$ cat config.mk
export PLATFORM = ihp-sg13g2
export DESIGN_NAME = pipeline_hazard_ctrl
export DESIGN_NICKNAME = d
export VERILOG_FILES = /design/src/rtl/pipe_pkg.sv /design/src/rtl/pipeline_hazard_ctrl_hazard_detect.sv /design/src/rtl/pipeline_hazard_ctrl.sv
export SDC_FILE = /design/constraint.sdc
export NUM_CORES = 1
export LEC_CHECK = 0
export ABC_CLOCK_PERIOD_IN_PS = 1800
export BUFFER_PORTS_ARGS = -buffer_cell sg13g2_buf_1
export CAP_MARGIN = 20
export CORE_MARGIN = 17
export CORE_UTILIZATION = 55
export CTS_CLUSTER_SIZE = 7
export DETAILED_ROUTE_END_ITERATION = 10
export PLACE_DENSITY = 0.82
export RECOVER_POWER = 50
export SLEW_MARGIN = 20
export SYNTH_ARGS = -nofsm -noshare
export SYNTH_HDL_FRONTEND = slang
export SYNTH_SLANG_ARGS = --single-unit
$ cat constraint.sdc
create_clock -name clk_i -period 1.8 [get_ports clk_i]
set_input_delay 0.36 -clock clk_i [delete_from_list [all_inputs] [get_ports clk_i]]
set_output_delay 0.36 -clock clk_i [all_outputs]
set_load 0.1 [all_outputs]
$ cat src/rtl/pipe_pkg.sv
// Shared pipeline-control definitions: FSM state encoding and the hard-wired zero register.
// Latency: n/a (types and constants only).
// Backpressure: n/a.
package pipe_pkg;

    typedef enum logic [1:0] {
        ST_IDLE     = 2'd0,
        ST_RUN      = 2'd1,
        ST_MEM_WAIT = 2'd2,
        ST_ERROR    = 2'd3
    } state_e;

    // x0 is hard-wired to zero, so a load targeting it never creates a dependency.
    localparam logic [4:0] REG_X0 = 5'd0;

endpackage

$ cat src/rtl/pipeline_hazard_ctrl_hazard_detect.sv
// Load-use hazard compare between the load in EX and the source operands of the instruction in ID.
// Latency: purely combinational, 0 cycles.
// Backpressure: none; the caller turns load_use_o into a stall.
//
// Ports:
//   ex_mem_read_i  instruction in EX is a load
//   ex_rd_i        destination register of the instruction in EX
//   id_rs1_i       rs1 of the instruction in ID
//   id_rs2_i       rs2 of the instruction in ID
//   load_use_o     ID needs a value the EX load has not produced yet
module hazard_detect
    import pipe_pkg::*;
(
    input  logic       ex_mem_read_i,
    input  logic [4:0] ex_rd_i,
    input  logic [4:0] id_rs1_i,
    input  logic [4:0] id_rs2_i,
    output logic       load_use_o
);

    always_comb begin
        load_use_o = ex_mem_read_i
                   & (ex_rd_i != REG_X0)
                   & ((ex_rd_i == id_rs1_i) | (ex_rd_i == id_rs2_i));
    end

endmodule

$ cat src/rtl/pipeline_hazard_ctrl.sv
// Pipeline sequencing controller: PC / IF/ID / ID/EX / MEM/WB enables, flushes and bubbles, memory watchdog.
// Latency: controls are combinational from state and inputs; state, watchdog, error flag and counter update on clk_i.
// Backpressure: an unacknowledged data-memory access freezes the pipeline; a load-use hazard stalls IF/ID and bubbles ID/EX.
//
// Ports:
//   clk_i, rst_i          clock, asynchronous active-high reset
//   start_i               leave IDLE (sampled only in IDLE)
//   ID_rs1_i, ID_rs2_i    source registers of the instruction in ID
//   EX_MemRead_i, EX_rd_i load flag and destination of the instruction in EX
//   branch_taken_i        branch in ID resolved taken
//   MEM_access_i          instruction in MEM performs a load or store
//   mem_ack_i             data memory completes the current access
//   mem_req_o .. memwb_bubble_o   pipeline register / PC controls
//   err_o                 sticky memory-timeout flag
//   stall_cnt_o           saturating count of frozen or load-use-stalled cycles
module pipeline_hazard_ctrl
    import pipe_pkg::*;
#(
    parameter int unsigned TIMEOUT = 255,
    parameter int unsigned CNT_W   = 32
) (
    input  logic             clk_i,
    input  logic             rst_i,
    input  logic             start_i,
    input  logic [4:0]       ID_rs1_i,
    input  logic [4:0]       ID_rs2_i,
    input  logic             EX_MemRead_i,
    input  logic [4:0]       EX_rd_i,
    input  logic             branch_taken_i,
    input  logic             MEM_access_i,
    input  logic             mem_ack_i,
    output logic             mem_req_o,
    output logic             pc_write_o,
    output logic             ifid_write_o,
    output logic             ifid_flush_o,
    output logic             idex_bubble_o,
    output logic             pipe_freeze_o,
    output logic             memwb_bubble_o,
    output logic             err_o,
    output logic [CNT_W-1:0] stall_cnt_o
);

    localparam logic [15:0]      TMO_LIMIT = 16'(TIMEOUT);
    localparam logic [CNT_W-1:0] CNT_MAX   = '1;

    state_e           state_q, state_d;
    logic [15:0]      tmo_q, tmo_d;
    logic             err_q, err_d;
    logic [CNT_W-1:0] stall_cnt_q, stall_cnt_d;

    logic load_use;
    logic in_run;
    logic in_wait;
    logic freeze;

    hazard_detect u_hazard_detect (
        .ex_mem_read_i (EX_MemRead_i),
        .ex_rd_i       (EX_rd_i),
        .id_rs1_i      (ID_rs1_i),
        .id_rs2_i      (ID_rs2_i),
        .load_use_o    (load_use)
    );

    // Control outputs. IDLE and ERROR fall into the freeze branch, so the
    // load-use and branch branches only ever act in RUN / MEM_WAIT.
    always_comb begin
        in_run  = (state_q == ST_RUN);
        in_wait = (state_q == ST_MEM_WAIT);
        // A mem_ack_i outside RUN-with-access / MEM_WAIT has no effect here,
        // because it only ever qualifies terms that already require a request.
        freeze  = (in_run & MEM_access_i & ~mem_ack_i)
                | (in_wait & ~mem_ack_i)
                | (state_q == ST_IDLE)
                | (state_q == ST_ERROR);

        mem_req_o      = (in_run & MEM_access_i) | in_wait;
        pc_write_o     = 1'b0;
        ifid_write_o   = 1'b0;
        ifid_flush_o   = 1'b0;
        idex_bubble_o  = 1'b0;
        pipe_freeze_o  = 1'b0;
        memwb_bubble_o = 1'b0;

        if (freeze) begin
            // MEM/WB takes a bubble so the instruction already in WB retires once.
            pipe_freeze_o  = 1'b1;
            memwb_bubble_o = 1'b1;
        end else if (load_use) begin
            // No flush here: a taken branch in ID must wait for its operand.
            idex_bubble_o = 1'b1;
        end else if (branch_taken_i) begin
            pc_write_o   = 1'b1;
            ifid_write_o = 1'b1;
            ifid_flush_o = 1'b1;
        end else begin
            pc_write_o   = 1'b1;
            ifid_write_o = 1'b1;
        end
    end

    // Next-state, watchdog, error flag and stall counter.
    always_comb begin
        state_d     = state_q;
        tmo_d       = tmo_q;
        err_d       = err_q;
        stall_cnt_d = stall_cnt_q;

        case (state_q)
            ST_IDLE: begin
                if (start_i) begin
                    state_d = ST_RUN;
                end
            end
            ST_RUN: begin
                // Ack in the same cycle as the access is a zero-wait access.
                if (MEM_access_i && !mem_ack_i) begin
                    state_d = ST_MEM_WAIT;
                    tmo_d   = 16'd1;
                end
            end
            ST_MEM_WAIT: begin
                // An ack on the last allowed cycle still wins over the timeout.
                if (mem_ack_i) begin
                    state_d = ST_RUN;
                    tmo_d   = 16'd0;
                end else if (tmo_q == TMO_LIMIT) begin
                    state_d = ST_ERROR;
                    err_d   = 1'b1;
                end else begin
                    tmo_d = tmo_q + 16'd1;
                end
            end
            ST_ERROR: begin
                state_d = ST_ERROR;
            end
            default: begin
                state_d = ST_IDLE;
            end
        endcase

        if ((in_run || in_wait) && (freeze || load_use) && (stall_cnt_q != CNT_MAX)) begin
            stall_cnt_d = stall_cnt_q + 1'b1;
        end
    end

    always_ff @(posedge clk_i or posedge rst_i) begin
        if (rst_i) begin
            state_q     <= ST_IDLE;
            tmo_q       <= 16'd0;
            err_q       <= 1'b0;
            stall_cnt_q <= '0;
        end else begin
            state_q     <= state_d;
            tmo_q       <= tmo_d;
            err_q       <= err_d;
            stall_cnt_q <= stall_cnt_d;
        end
    end

    assign err_o       = err_q;
    assign stall_cnt_o = stall_cnt_q;

endmodule

# Word level (Yosys, flattened, before mapping)
# Cells that the tools add are included.
# classes
addsub	2
eq_ne	11
muxes	17
bitwise	11
n_reduce_logical	12
# op_table
operator	n
16-bit two-way mux	3
32-bit by 1-bit adder with 32-bit output, second input constant	1
32-bit != test, second input constant	1
16-bit case mux with 2 select lines	1
16-bit by 1-bit adder with 16-bit output, second input constant	1
16-bit by 8-bit equality test with 1-bit output, second input constant	1
5-bit equality test	2
3-bit AND reduction	3
1-bit two-way mux	8
2-bit two-way mux	4
2-bit case mux with 4 select lines	1
1-bit bitwise AND	5
1-bit OR	5
5-bit nonzero test	1
2-bit equality test, second input constant	2
1-bit logical AND	3
3-bit by 2-bit != test with 1-bit output, second input constant	1
3-bit != test, second input constant	1
2-bit by 1-bit equality test with 1-bit output, second input constant	1
2-bit logical NOT	1
1-bit logical OR	2
2-bit by 1-bit != test with 1-bit output, second input constant	1
2-bit != test, second input constant	1
2-bit nonzero test	1
2 further kinds	2
# totals
reg_bits	51
out_inout_bits	40
elab_cells	57

# Longest topological paths before layout
# Gate-level depths: netlist (run 1).
# depth
depth_word	9
depth_mapped	9
depth_no_buf	6

# Modules after synthesis
# From an unflattened synthesis (run 1), not the netlist that was laid out.
# unflattened
hier_cells	292
area_unflattened_um2	5045.7
# by_module_without_submodules
module	n_inst	cells_each	area_per_inst_um2	seq_area_each_um2
pipeline_hazard_ctrl	1	275	4817.1	2498.4
hazard_detect	1	17	228.6	0.0

# Least setup slack after synthesis (run 1)
# Ideal clock, no wire load.
# synth_path
kind	in2out
start	input port mem_ack_i
end	output port ifid_flush_o
arrival_ns	2.383
t_required_ns	1.440
path_slack_ns	-0.943
path_stages	5
path_buffers	1
cell_sequence	buf_8 -> nand2b_1 -> a22oi_1 -> nor2_1 -> and2_1
# synth_between
elab_chain_len	6
elab_cells_between_ends	7
classes_between	mux: 1; bitwise: 6
# synth_rtl
element	line	rtl
start, declared	pipeline_hazard_ctrl.sv:31	input logic mem_ack_i,
1-bit inverter (no line) *	n/a	
1-bit bitwise AND, on equally long branches	pipeline_hazard_ctrl.sv:71, pipeline_hazard_ctrl.sv:72	
1-bit OR *	pipeline_hazard_ctrl.sv:72	| (in_wait & ~mem_ack_i)
1-bit OR *	pipeline_hazard_ctrl.sv:73	| (state_q == ST_IDLE)
1-bit OR *	pipeline_hazard_ctrl.sv:74	| (state_q == ST_ERROR);
1-bit two-way mux *	pipeline_hazard_ctrl.sv:84	if (freeze) begin
end, declared	pipeline_hazard_ctrl.sv:35	output logic ifid_flush_o,
# Mark *: on every way between the ends. The rest lies on a longest branch, timed or not.

# Worst setup path after layout (run 1)
# layout_path
start	register stall_cnt_q[13] (netlist: stall_cnt_o[13])
end	register stall_cnt_q[24] (netlist: stall_cnt_o[24])
# layout_between
elab_chain_len	2
elab_cells_between_ends	3
classes_between	add/sub: 1; eq/ne: 1; reduce/logical: 1
# layout_rtl
element	line	rtl
start, declared	pipeline_hazard_ctrl.sv:49	logic [CNT_W-1:0] stall_cnt_q, stall_cnt_d;
start signal, assigned	pipeline_hazard_ctrl.sv:156	stall_cnt_q <= stall_cnt_d;
branches (longest 2 deep; another with 32-bit by 1-bit adder with 32-bit output)	n/a	
# Several ways; the timed one is not identified.
# A chain may end at the register's enable or synchronous reset.

==> results of run 1 <==
[how the worst max path moves through the flow]
stage,endpoint,slack (ps),startpoint
6_report,stall_cnt_o[24],160,stall_cnt_o[13]
2_1_floorplan,ifid_flush_o,-620,mem_ack_i
5_1_grt,stall_cnt_o[25],20,stall_cnt_o[13]
4_1_cts,ifid_flush_o,140,state_q[1]
3_3_place_gp,stall_cnt_o[24],90,EX_rd_i[4]
3_5_place_dp,stall_cnt_o[24],50,EX_rd_i[4]
[per-layer routing]
metal / global-route usage / vias to the layer above / routed length, um
Metal5: 0 / - / 0
Metal2: 0.2046 / 954 / 5019
Metal1: - / 1169 / -
Metal3: 0.1060 / 34 / 3325
Metal4: 0.001443 / 0 / 206
[area by class of cell]
class                           count  area (sq um)
Fill cell                         446          2841
Multi-Input combinational cell    209          2288
Timing Repair Buffer               82         651.4
Clock buffer                        9         130.6
Clock inverter                      5         27.22
Inverter                           10         54.43
Sequential cell                    51          2498
[cells by family after synthesis]
kind of cell / Yosys count / synth area share
xor+xnor: 53 / 0.1572
compound gates: 16 / 0.03409
buf+inv: 20 / 0.02966
mux: 2 / 0.007416
simple gates: 138 / 0.2610
flops: 51 / 0.5106
[flip-flops by register name (all words and copies together) (netlist names)]
register,cells
tmo_q,16
state_q,2
stall_cnt_o,32
err_o,1
[per-stage QoR]
step	hold slack [ps]	power (mW)	instance area, sq um	setup slack [ps]
3_5_place_dp	273.6	2.571	5492	51.06
3_3_place_gp	275.6	2.556	5492	92.29
2_1_floorplan	277.9	2.408	4970	-618.2
4_1_cts	287.7	2.999	5650	141.4
5_1_grt	300.5	3.100	5650	23.48
6_report	288.4	2.976	5650	159.4
[power by group]
group	internal [mW]	switching [mW]	total (mW)
logic	0.198	0.569	0.767
clock network	0.193	0.237	0.430
registers	1.69	0.0889	1.78
total	2.08	0.895	2.98
[cells in the final DEF (no fill, tap or decap)]
cell type  count
nor4_2         2
or2_1          2
nor2_2         1
and4_1         2
buf_4         14
or3_1          1
buf_1         74
nor2b_2        1
and2_1         5
o21ai_1        5
nor2b_1        3
nor4_1         5
dfrbpq_1      51
nand2b_1       5
or4_1          1
buf_2          2
a22oi_1        3
nor3_1        15
a221oi_1       1
and2_2         1
nand2_2        4
xor2_1        14
nor3_2         3
a21o_1         3
nand3b_1       2
xnor2_1       39
nand2_1       15
mux2_1         2
a21oi_1        4
nor2_1        30
and3_1         5
buf_8          1
nand3_1       19
inv_1         15
nand4_1       16
[cell usage after synthesis, types with 3 or more instances]
| cell | instances | share of area |
|---|---|---|
| nand2b_1 | 5 | 0.0093 |
| nand4_1 | 16 | 0.036 |
| dfrbpq_1 | 51 | 0.51 |
| and3_1 | 5 | 0.013 |
| a22oi_1 | 3 | 0.0067 |
| a21o_1 | 3 | 0.0078 |
| and2_1 | 6 | 0.011 |
| a21oi_1 | 4 | 0.0074 |
| nor4_1 | 6 | 0.013 |
| xor2_1 | 14 | 0.042 |
| inv_1 | 10 | 0.011 |
| nor2b_1 | 3 | 0.0056 |
| nand3_1 | 19 | 0.035 |
| nor3_1 | 16 | 0.030 |
| nand2_1 | 19 | 0.028 |
| o21ai_1 | 5 | 0.0093 |
| buf_1 | 8 | 0.012 |
| xnor2_1 | 39 | 0.12 |
| nor2_1 | 31 | 0.046 |
[critical path: cells and delay by family (launching register included)]
| kind | cells | cell delay [ps] |
|---|---|---|
| DFF | 1 | 240 |
| and+or+nand+nor | 5 | 1150 |
| xor gates and xnor gates | 1 | 120 |
==> key figures, run 1 <==
Clock tree
  • Num CTS Buffers: 9
  • Root Buffer Master: buf_4
  • Clock Latency Late Sink: 230 ps
  • CTS H-tree lvls: 3
  • Post-CTS Setup Inserts: 0
  • Max Root-Sink Buffers: 2
  • Cts hold-fix bufs: 0
  • CTS tree: done
  • Clock transition at path regs: around 50 ps
  • Cts repair resizes: 0
  • Clk sink count: 51

Timing
  • Max Slew Vio Count: 0
  • Max-fanout violation count: 0
  • Max Clock Freq: between 600 and 700 MHz
  • Fin Setup TNS: 0 ps
  • Min Tclk post-route: 1641 ps
  • Setup violations, final: 0
  • Final period util: 0.9114
  • RSZ-0062 raised after global routing: false
  • Worst-margin pin slew: between 400 and 500 ps
  • Clock skew: 7.666 ps
  • Final Hold Vio Count: 0
  • Max_slew headroom: 0.8210

Synthesis
  • Cells after Synth: 280
  • Part of the Yosys area used for sequential elements: 0.5106
  • Synthesized area: 4893 sq um
  • Main synth FF type: dfrbpq_1
  • Mean Syn Cell Area: 17.48 sq um
  • Unique masters post-synth: 31
  • Synth Warn #: 1
  • Mapped Nets: 302
  • Synth Register Bits: 51

GRT
  • Grt ovf: 0
  • Initial antenna violation count: 0
  • Vias in the first global route: 2,261
  • Largest net degree at the start of global routing: 9
  • Overall global routing resource usage: 0.07499
  • First-pass GRT wire length: 14.04 mm

Route
  • Vias per cell: approximately 5.9
  • DR vias: 2,157
  • Post-DRT Antenna Nets: 0
  • Drt drc: 0
  • Starting DRT DRC Count: 169
  • DR pass1 iterations: 4
  • Final wirelength: 8.550 mm
  • DR WL/cell: around 23 um

Run
  • Max capacitance violation total: 0

Placed design
  • Port bufs: 61
  • Placed Instances: ~350
  • DP HPWL: 6.823 mm
  • Placer Congestion: slightly below 0.5

Setup path
  • Worst r2r src: stall_cnt_o[13]
  • Setup CP Type: flop to flop
  • Slowest-stage cell, CP: nor4_2
  • WP data arrival: 1750 ps
  • Crit path cell chain: and4_1 -> nand4_1 -> or3_1 -> nor4_2 -> nand4_1 -> xnor2_1
  • CP dominant cell by count: nand4_1
  • CP endpoint kind: flop
  • Flop2flop setup slack: 160 ps
  • Worst setup SP type: flop
  • Largest stage delay, worst path: 320 ps
  • Worst EP required: between 1500 and 2000 ps
  • Reg2reg path depth: 6
  • Worst-path maximum fanout: 8
  • Worst r2r dst: stall_cnt_o[24]

Cells and area
  • N_diodes: 0
  • Synth-to-Final Area Change: 15.46%
  • Non-filler instance count after layout: 366
  • Final core occ: 0.6654
  • Share of cells above drive strength 1: 0.07923
  • Nets@finish: just under 400

Floorplanning
  • Tap Count: 0
  • Initial Utilization: 0.5763
  • Die area: 16,470 sq um
  • I/O pin cnt: 62
  • Die H: 128.3 um
  • Placement row count: 24
  • Chip width: 128.3 um
  • Core area: roughly 8500 sq um

Hold path
  • Cell depth of the worst hold path: 1
  • Type of the tightest min-delay check: flop to flop
  • Hold Crit Start: err_o
  • Worst Hold End: err_o

Power and ir drop
  • Pleak: about 200 nW
  • Peak supply drop: 4879 uV
  • Pwr Density: 526.7 nW/um^2

Status
  • Status: finished clean
Power figures use the tool's default switching activity.
==> inputs of run 2 (changes only) <==
- CORE_UTILIZATION: 55 -> 40
- PLACE_DENSITY: 0.82 -> unset
==> key figures, run 2 (synthesis results as in run 1) <==
Cells and area
  • Synth-to-Final Area Change: 15.94%
  • Share of cells above drive strength 1: 0.08130
  • Most frequent cells in the layout: buf_1, dfrbpq_1, xnor2_1
  • Final Cell Area: 5674 sq um
  • Max reg flops: 32
  • N_diodes: 0
  • Nets@finish: 388
  • Non-filler instance count after layout: 369
  • Final core occ: 0.4877
  • Most common cell after layout, fill and taps aside: buf_1

Route
  • Drt drc: 0
  • DR vias: between 2,000 and 2,500
  • Final wirelength: 8.393 mm
  • DR WL/cell: around 23 um
  • Starting DRT DRC Count: 157
  • DR pass1 iterations: 4
  • Post-DRT Antenna Nets: 0
  • Vias per cell: ~5.8

GRT
  • Initial antenna violation count: 0
  • First-pass GRT wire length: 13.85 mm
  • Vias in the first global route: 2,266
  • GR Layer Usage Metal2: 0.1427
  • Grt ovf: 0
  • Overall global routing resource usage: 0.05747
  • Global Route Metal3 Usage: 0.09311
  • Largest net degree at the start of global routing: 9
  • Grt Metal4 use: 0
  • Global route hottest layer: Metal2

Floorplanning
  • Tap Count: 0
  • Core area: 11,630 sq um
  • Die area: 20,910 sq um
  • Die H: 144.6 um
  • Chip width: 144.6 um
  • Placement row count: 28
  • I/O pin cnt: 62
  • Initial Utilization: 0.4206

Setup path
  • Worst setup SP type: flop
  • WP data arrival: 1250 ps
  • Worst-path maximum fanout: 6
  • CP endpoint kind: output pin
  • Setup CP Type: flop to output pin
  • Worst EP required: 1440 ps

Placed design
  • Placed Instances: between 300 and 400
  • Placed Area: 5479 sq um
  • Port bufs: 61
  • DP HPWL: 6.655 mm
  • Place WS: 37.96 ps
  • Placer Congestion: 0.5105

Timing
  • Clock skew: 6.191 ps
  • Worst-margin pin slew: approximately 430 ps
  • Final period util: 0.8946
  • Final Hold Vio Count: 0
  • Min Tclk post-route: 1610 ps
  • Max Slew Vio Count: 0
  • Setup violations, final: 0
  • RSZ-0062 raised after global routing: false
  • Worst Slack Setup Final: about 190 ps
  • Max-fanout violation count: 0
  • Max_slew headroom: 0.8281
  • WHS: 285.2 ps
  • Fin Setup TNS: 0 ps
  • Max Clock Freq: 621.0 MHz

Power and ir drop
  • Overall power: 2.997 mW
  • Pwr Density: between 500 and 600 nW/um^2
  • Pleak: 392.8 nW
  • Peak supply drop: approximately 10,000 uV

Clock tree
  • Cts hold-fix bufs: 0
  • CTS tree: done
  • Max Root-Sink Buffers: 2
  • Num CTS Buffers: 9
  • Root Buffer Master: buf_4
  • CTS H-tree lvls: 3
  • Clock Latency Late Sink: 230 ps
  • Clk sink count: a little over 50
  • Clock transition at path regs: ~50 ps

Status
  • Status: finished clean

Hold path
  • Type of the tightest min-delay check: flop to flop

Run
  • Max capacitance violation total: 0
run 2: cell count changes in the layout (fill, tap and decap cells not counted):
cell	before	now
buf_1	74	77
dfrbpq_2	0	1
dfrbpq_1	51	50
run 2: what timing repair did:
action / 4_1_cts / 5_1_grt
resized for setup: 0 / 1
endpoints found under the setup margin: 0 / 2
setup buffers: 0 / 5
hold endpoints to repair: 0 / 0
run 2: critical path, stage by stage, from the launching register on:
cell	delay, ps
dfrbpq_2	220
nor2b_2	180
a22oi_1	160
buf_1	120
nor2_2	100
and2_2	130
buf_8	100
run 2: area by class of cell:
cell class              count  area, sq um
clock buffers               9        130.6
clock inverters             5        27.22
fillers                   691         5960
inverters                  10        54.43
multi-input cells         209         2288
flip-flops and latches     51         2500
repair buffers             85        673.1
run 2: path summary, 6_finish.rpt:
check / from / slack (ps) / cells after the start / end
max: state_q[1] / 190 / 6 / ifid_flush_o
min: err_o / 290 / 1 / err_o
max reg2reg: state_q[0] / 240 / 8 / stall_cnt_o[3]
min reg2reg: err_o / 290 / 1 / err_o
max in group asynchronous: rst_i / 840 / 4 / stall_cnt_o[3]
min in group asynchronous: rst_i / 490 / 2 / tmo_q[14]
run 2: layer usage:
metal	up-vias	routed length [um]
Metal3	27	3801
Metal2	951	4475
Metal1	1169	-
Metal4	0	116
Metal5	-	0
run 2: power by group:
part           internal, mW  switching [mW]  total, mW
clock                 0.193           0.252      0.445
combinational         0.199           0.572      0.771
sequential             1.69          0.0898       1.78
